File: src/rtl/playback_sequencer.sv
// Playback controller: turns button pulses and song_done into play/song/reset_player
// for song_reader, with auto-advance, wrap-around and optional repeat-all.
module playback_sequencer #(
    parameter int NUM_SONGS    = 4,
    parameter int RESET_CYCLES = 2
) (
    input  logic       clk,
    input  logic       reset,
    input  logic       play_button,
    input  logic       next_button,
    input  logic       prev_button,
    input  logic       repeat_mode,
    input  logic       song_done,
    output logic       play,
    output logic [1:0] song,
    output logic       reset_player
);

    typedef enum logic [1:0] {
        PAUSED  = 2'd0,
        PLAYING = 2'd1,
        SWITCH  = 2'd2
    } state_e;

    localparam int               CNT_W     = $clog2(RESET_CYCLES + 1);
    localparam logic [CNT_W-1:0] CNT_LAST  = CNT_W'(RESET_CYCLES - 1);
    localparam logic [1:0]       SONG_LAST = 2'(NUM_SONGS - 1);

    state_e           state_q, state_d;
    state_e           ret_q, ret_d;
    logic [1:0]       song_q, song_d;
    logic [CNT_W-1:0] sw_cnt_q, sw_cnt_d;

    logic [1:0] song_next;
    logic [1:0] song_prev;
    logic       at_last;

    // Wrap explicitly at NUM_SONGS so song never leaves 0..NUM_SONGS-1.
    assign at_last   = (song_q == SONG_LAST);
    assign song_next = at_last ? 2'd0 : song_q + 2'd1;
    assign song_prev = (song_q == 2'd0) ? SONG_LAST : song_q - 2'd1;

    always_comb begin
        // NOTE: every output of this block gets a default first, so no path leaves one unassigned and no latch is inferred.
        state_d  = state_q;
        ret_d    = ret_q;
        song_d   = song_q;
        sw_cnt_d = sw_cnt_q;

        unique case (state_q)
            PAUSED: begin
                if (next_button) begin
                    song_d  = song_next;
                    ret_d   = PAUSED;
                    state_d = SWITCH;
                end else if (prev_button) begin
                    song_d  = song_prev;
                    ret_d   = PAUSED;
                    state_d = SWITCH;
                end else if (play_button) begin
                    state_d = PLAYING;
                end
            end

            PLAYING: begin
                if (next_button) begin
                    song_d  = song_next;
                    ret_d   = PLAYING;
                    state_d = SWITCH;
                end else if (prev_button) begin
                    song_d  = song_prev;
                    ret_d   = PLAYING;
                    state_d = SWITCH;
                end else if (song_done) begin
                    // End of the last song stops playback unless repeat-all is on.
                    song_d  = song_next;
                    ret_d   = (at_last && !repeat_mode) ? PAUSED : PLAYING;
                    state_d = SWITCH;
                end else if (play_button) begin
                    state_d = PAUSED;
                end
            end

            SWITCH: begin
                if (sw_cnt_q == CNT_LAST) begin
                    sw_cnt_d = '0;
                    state_d  = ret_q;
                end else begin
                    sw_cnt_d = sw_cnt_q + 1'b1;
                end
            end

            default: begin
                state_d  = PAUSED;
                ret_d    = PAUSED;
                song_d   = 2'd0;
                sw_cnt_d = '0;
            end
        endcase
    end

    always_ff @(posedge clk) begin
        // NOTE: sequential state uses non-blocking assignments so all flops update together at the edge.
        if (!reset) begin
            state_q  <= PAUSED;
            ret_q    <= PAUSED;
            song_q   <= 2'd0;
            sw_cnt_q <= '0;
        end else begin
            state_q  <= state_d;
            ret_q    <= ret_d;
            song_q   <= song_d;
            sw_cnt_q <= sw_cnt_d;
        end
    end

    assign play         = (state_q == PLAYING);
    assign reset_player = (state_q == SWITCH);
    assign song         = song_q;

endmodule

File: config.mk
export PLATFORM = ihp-sg13g2
export DESIGN_NAME = playback_sequencer
export DESIGN_NICKNAME = d
export VERILOG_FILES = /design/src/rtl/playback_sequencer.sv
export SDC_FILE = /design/constraint.sdc
export NUM_CORES = 1
export LEC_CHECK = 0
export BUFFER_PORTS_ARGS = -buffer_cell sg13g2_buf_2
export CAP_MARGIN = 5
export CORE_AREA = 20 20 83 86
export DETAILED_ROUTE_END_ITERATION = 12
export DIE_AREA = 0 0 103 106
export SLEW_MARGIN = 25
export SYNTH_ARGS = -nofsm -noshare
export SYNTH_HDL_FRONTEND = slang
export SYNTH_SLANG_ARGS = --single-unit
File: constraint.sdc
create_clock -name clk -period 0.8 [get_ports clk]
set_input_delay 0.2 -clock clk [delete_from_list [all_inputs] [get_ports clk]]
set_output_delay 0.2 -clock clk [all_outputs]
set_load 0.01 [all_outputs]
==> results.yml, run 1 <==
finish:
  nets: 89
  fin_area_um2: 1050
  utilization: 0.277
  layout_commonest_cell: "buf_2"
  final_cell_mix: "buf_2 (18), o21ai_1 (9), buf_1 (8), tiehi (7), dfrbpq_1 (5)"
  num-fill-cells: 271
  layout-drive-gt1-share: 0.333
  synthToLayoutAreaGrowth_pct: 37.7
  antenna_cells: 0
sta:
  hold_viol: 0
  fin_crit_ns: 0.822
  drv_slew: 0
  max_freq_ghz: 1.22
  setup_viol: 1
  slew_headroom: 0.932
  tightest_slew_ns: 0.171
  fin_ws_ns: -0.0217
  drv_fanout: 0
  fin_skew_ns: 0.00244
  finalCritPeriodShare: 1.03
  whs_ns: 0.239
  rsz0062_at_grt: "true"
setup_path:
  r2r_slack_ns: -0.02
  crit_type: "flop to flop"
  r2r_start: "state_q[1]"
  ff2ff_path_depth: 5
  critPathLaunch: "state_q[1]"
  worstReg2RegEnd: "song[0]"
  cp-end-kind: "flop"
  crit_path_start_kind: "flop"
  worstPathRequired_ns: 0.83
  cp_max_fo: 5
  endpoint: "song[0]"
  critical_path_arrival_ns: 0.86
floorplan:
  dieWidth_um: 103
  dieArea_um2: 10900
  core_area_um2: 3770
  die_y_um: 106
  start_util: 0.201
  ios: 11
  taps: 0
  fp-row-count: 16
global_routing:
  grt_antenna_before_repair: 0
  grt_pass1_vias: 434
  grt_pass1_wl_mm: 2.87
  grt.overflow.total: 0
  grt_max_degree: 6
  track_usage: 0.0255
power_and_ir_drop:
  peakVddDrop_v: 0.00336
  leakagePower_nw: 172
  post-layout-total-power_mw: 0.843
  power_density_nw_per_um2: 805
clock_network:
  cts-buffers-inserted: 3
  clock_latency_ns: 0.15
  clockBufferDepth: 2
  htreeDepth: 1
  cts_tree: "built"
  clock_sinks: 7
  clockRootBuffer: "buf_2"
  path_clk_slew_ns: 0.05
  hold_buffers: 0
logic_synthesis:
  synth_cells: 48
  synth_top_cell_area_share: 0.451
  synth_area_leaders: "dfrbpq_1 (45%), o21ai_1 (11%), a21oi_1 (4.8%)"
  synth_area_per_cell_um2: 15.8
  synth_cell_type_count: 22
  ys_seq_area_frac: 0.451
  syn_area_um2: 760
  yosysTopAreaCell: "dfrbpq_1"
  yosysWarnings: 1
  ys_ff_latch: 7
drt:
  wl_metal2_mm: 1.15
  drt_iter0_drc: 33
  wl_metal3_um: 604
  wl_mm: 1.84
  antenna_left: 0
  viasPerCell: 5.51
  drc: 0
  wl_metal4_um: 86
  routedWlPerCell_um: 22.7
  vias: 446
  dr.pass1.iters: 4
place:
  dp.final_hpwl_mm: 1.40
  placed_cell_area_um2: 925
  io_buffers: 10
  gp_congestion: 0.470
run:
  cap_violations: 0
worst_hold_path:
  min_path_type: "input port to flop"
  holdPathStages: 3
run_status:
  violations: "setup timing"
  status: "finished, violations left"
[area by class of cell]
type,instances,area (µm²),area share
tie,7,50.8,0.0485
multi-input combinational,35,376,0.359
sequential,7,347,0.331
clock buffer,3,27.2,0.0260
clock inverter,1,5.44,0.00520
timing repair buffer,24,218,0.208
inverter,4,23.6,0.0225
[how the worst min path moves through the flow]
stage,start,to
CTS,reset,song[1]
global route,reset,state_q[0]
detailed placement,sw_cnt_q[1],sw_cnt_q[1]
global placement,sw_cnt_q[1],sw_cnt_q[1]
finish,reset,song[1]
floorplan,sw_cnt_q[1],sw_cnt_q[1]
[stage by stage]
| stage | cells | setup slack, ns | TNS (ns) |
|---|---|---|---|
| finish | 81 | -0.0217 | -0.0217 |
| global route | 81 | -0.0883 | -0.313 |
| CTS | 80 | -0.00248 | -0.00248 |
| detailed placement | 69 | -0.0358 | -0.0750 |
| global placement | 69 | 0.0116 | 0 |
| floorplan | 54 | 0.0592 | 0 |
[per-layer routing]
metal	track usage	part of all wire	vias to the layer above
Metal1	-	-	233
Metal2	0.0754	0.62	192
Metal3	0.0332	0.33	21
Metal4	0	0.047	0
Metal5	0	0	-
[report_power, final]
group	total, mW	internal, mW	switching (mW)
logic	0.167	0.0834	0.0833
registers	0.520	0.506	0.0141
clock network	0.156	0.0777	0.0781
[state kept, by name, indices dropped and copies added (netlist names)]
| signal | cells |
|---|---|
| ret_q | 1 |
| song | 2 |
| state_q | 2 |
| sw_cnt_q | 2 |
[critical path, stage by stage, from the launching register on]
cell,delay [ns]
dfrbpq_2,0.21
buf_2,0.09
o21ai_1,0.10
o21ai_1,0.11
mux2_1,0.15
nor2_2,0.04
[logic make-up (layout without fill, tap and decap cells)]
group           count (synthesis)  count (layout)  share of synthesized area
compound gates                 15              15                      0.186
xor+xnor                        3               3                     0.0573
buf+inv                         5              32                     0.0501
flops                           7               7                      0.451
mux                             1               1                     0.0239
other cells                     1               7                    0.00955
simple gates                   16              16                      0.222
[what timing repair did]
action | in CTS | in global routing
pin swaps | 3 | 1
setup buffers | 7 | 1
setup endpoints to repair | 3 | 6
gates resized for setup | 6 | 3
[Yosys cell counts]
master and n:
or4_1 1, and3_1 2, a22oi_1 1, xor2_1 1, nor2b_2 2, o21ai_1 9
nor2_2 2, mux2_1 1, nand4_1 2, nand3_1 2, nand2_1 1, nand2b_1 1
nor2b_1 2, a21oi_1 4, inv_1 3, buf_4 1, a21o_1 1, dfrbpq_1 7
inv_2 1, nor2_1 1, tiehi 1, xnor2_1 2
Power figures use the tool's default switching activity.
==> inputs of run 2 (changes only) <==
--- a/config.mk
+++ b/config.mk
@@ -10,6 +10,7 @@
 export CORE_AREA = 20 20 83 86
 export DETAILED_ROUTE_END_ITERATION = 12
 export DIE_AREA = 0 0 103 106
+export SKIP_CTS_REPAIR_TIMING = 1
 export SLEW_MARGIN = 25
 export SYNTH_ARGS = -nofsm -noshare
 export SYNTH_HDL_FRONTEND = slang
==> results.yml, run 2 (synthesis results as in run 1) <==
sta:
  setup_viol: 3
  max_freq_ghz: 1.19
  slew_headroom: 0.922
  fin_crit_ns: 0.840
  fin_skew_ns: 0.00195
  drv_fanout: 0
  fin_ws_ns: -0.0398
  rsz0062_at_grt: "true"
  finalCritPeriodShare: 1.05
  hold_viol: 0
  tightest_slew_ns: 0.195
  drv_slew: 0
setup_path:
  crit_path_start_kind: "flop"
  crit_cells: 3
  crit_type: "flop to primary output"
  ff2ff_path_depth: 4
  cp_cell_sequence: "buf_2 -> nor2_2 -> buf_2"
  critical_path_arrival_ns: 0.64
  crit_buf_inv: 2
  cp_max_fo: 8
  crit_top_cell: "buf_2"
  crit_family: "flip-flops"
  max_stage_delay_ns: 0.22
  cp-end-kind: "primary output"
  worst_path_max_delay_cell: "dfrbpq_2"
  worstPathRequired_ns: 0.60
floorplan:
  ios: 11
  fp-row-count: 16
  core_area_um2: 3770
  taps: 0
  dieArea_um2: 10900
  start_util: 0.201
  dieWidth_um: 103
  die_y_um: 106
finish:
  final_cell_mix: "buf_2 (16), o21ai_1 (9), tiehi (7), buf_1 (6), dfrbpq_1 (5)"
  fin_area_um2: 1020
  utilization: 0.271
  nets: 85
  layout-drive-gt1-share: 0.351
  layout_commonest_cell: "buf_2"
  antenna_cells: 0
  synthToLayoutAreaGrowth_pct: 34.6
global_routing:
  grt_antenna_before_repair: 0
  grt_pass1_vias: 394
  grt.overflow.total: 0
  track_usage: 0.0234
  grt_pass1_wl_mm: 2.64
  grt_max_degree: 9
drt:
  drc: 0
  dr.pass1.iters: 4
  routedWlPerCell_um: 23.6
  viasPerCell: 5.68
  wl_mm: 1.82
  antenna_left: 0
  drt_iter0_drc: 48
  vias: 437
power_and_ir_drop:
  post-layout-total-power_mw: 0.841
  power_density_nw_per_um2: 821
  leakagePower_nw: 173
  peakVddDrop_v: 0.00338
clock_network:
  clock_sinks: 7
  clockBufferDepth: 2
  clock_latency_ns: 0.15
  htreeDepth: 1
  path_clk_slew_ns: 0.05
  clockRootBuffer: "buf_2"
  cts-buffers-inserted: 3
  cts_tree: "built"
place:
  place_ws_ns: -0.0358
  gp_congestion: 0.470
  io_buffers: 10
  placed_cell_area_um2: 925
  dp.final_hpwl_mm: 1.40
run_status:
  status: "finished, violations left"
  violations: "setup timing"
run:
  cap_violations: 0
worst_hold_path:
  min_path_type: "input port to flop"
  holdPathStages: 3
run 2: cell count changes in the layout (fill, tap and decap cells not counted):
cell	previous run	this run
a21oi_2	0	1
nand2_1	1	0
buf_2	18	16
a21oi_1	4	3
buf_1	8	6
nand2_2	0	1
run 2: worst register-to-register path: stages, from the launching register on:
cell,delay [ns]
dfrbpq_2,0.22
o21ai_1,0.13
o21ai_1,0.14
mux2_1,0.15
nor2_2,0.05
run 2: area by class of cell:
| type | count | area (µm²) |
|---|---|---|
| repair buffers | 20 | 185 |
| flip-flops and latches | 7 | 347 |
| clock buffers | 3 | 27.2 |
| multi-input cells | 35 | 385 |
| clock inverters | 1 | 5.44 |
| inverters | 4 | 23.6 |
| fillers | 278 | 2750 |
| tie cells | 7 | 50.8 |
run 2: routing by layer:
metal   share of wire  GRT usage  vias to the layer above  wire (µm)
Metal4          0.032          0                        0         59
Metal1              -          -                      222          -
Metal3           0.32     0.0326                       17        583
Metal2           0.65     0.0662                      198       1180
Metal5              0          0                        -          0
run 2: worst paths after layout:
kind / endpoint / slack (ns) / startpoint
min: song[1] / 0.23 / reset
max reg2reg: song[0] / -0.02 / state_q[1]
max: play / -0.04 / state_q[1]
min reg2reg: sw_cnt_q[1] / 0.30 / sw_cnt_q[1]
run 2: power by group:
part / internal (mW) / switching, mW
Sequential: 0.506 / 0.0174
Combinational: 0.0788 / 0.0803
Clock: 0.0777 / 0.0803
run 2: stage by stage:
stage	hold WS, ns	std cells	TNS (ns)
CTS	0.228	73	-0.178
global route	0.221	77	-0.304
floorplan	0.271	54	0
detailed placement	0.294	69	-0.0750
finish	0.234	77	-0.0770
global placement	0.292	69	0
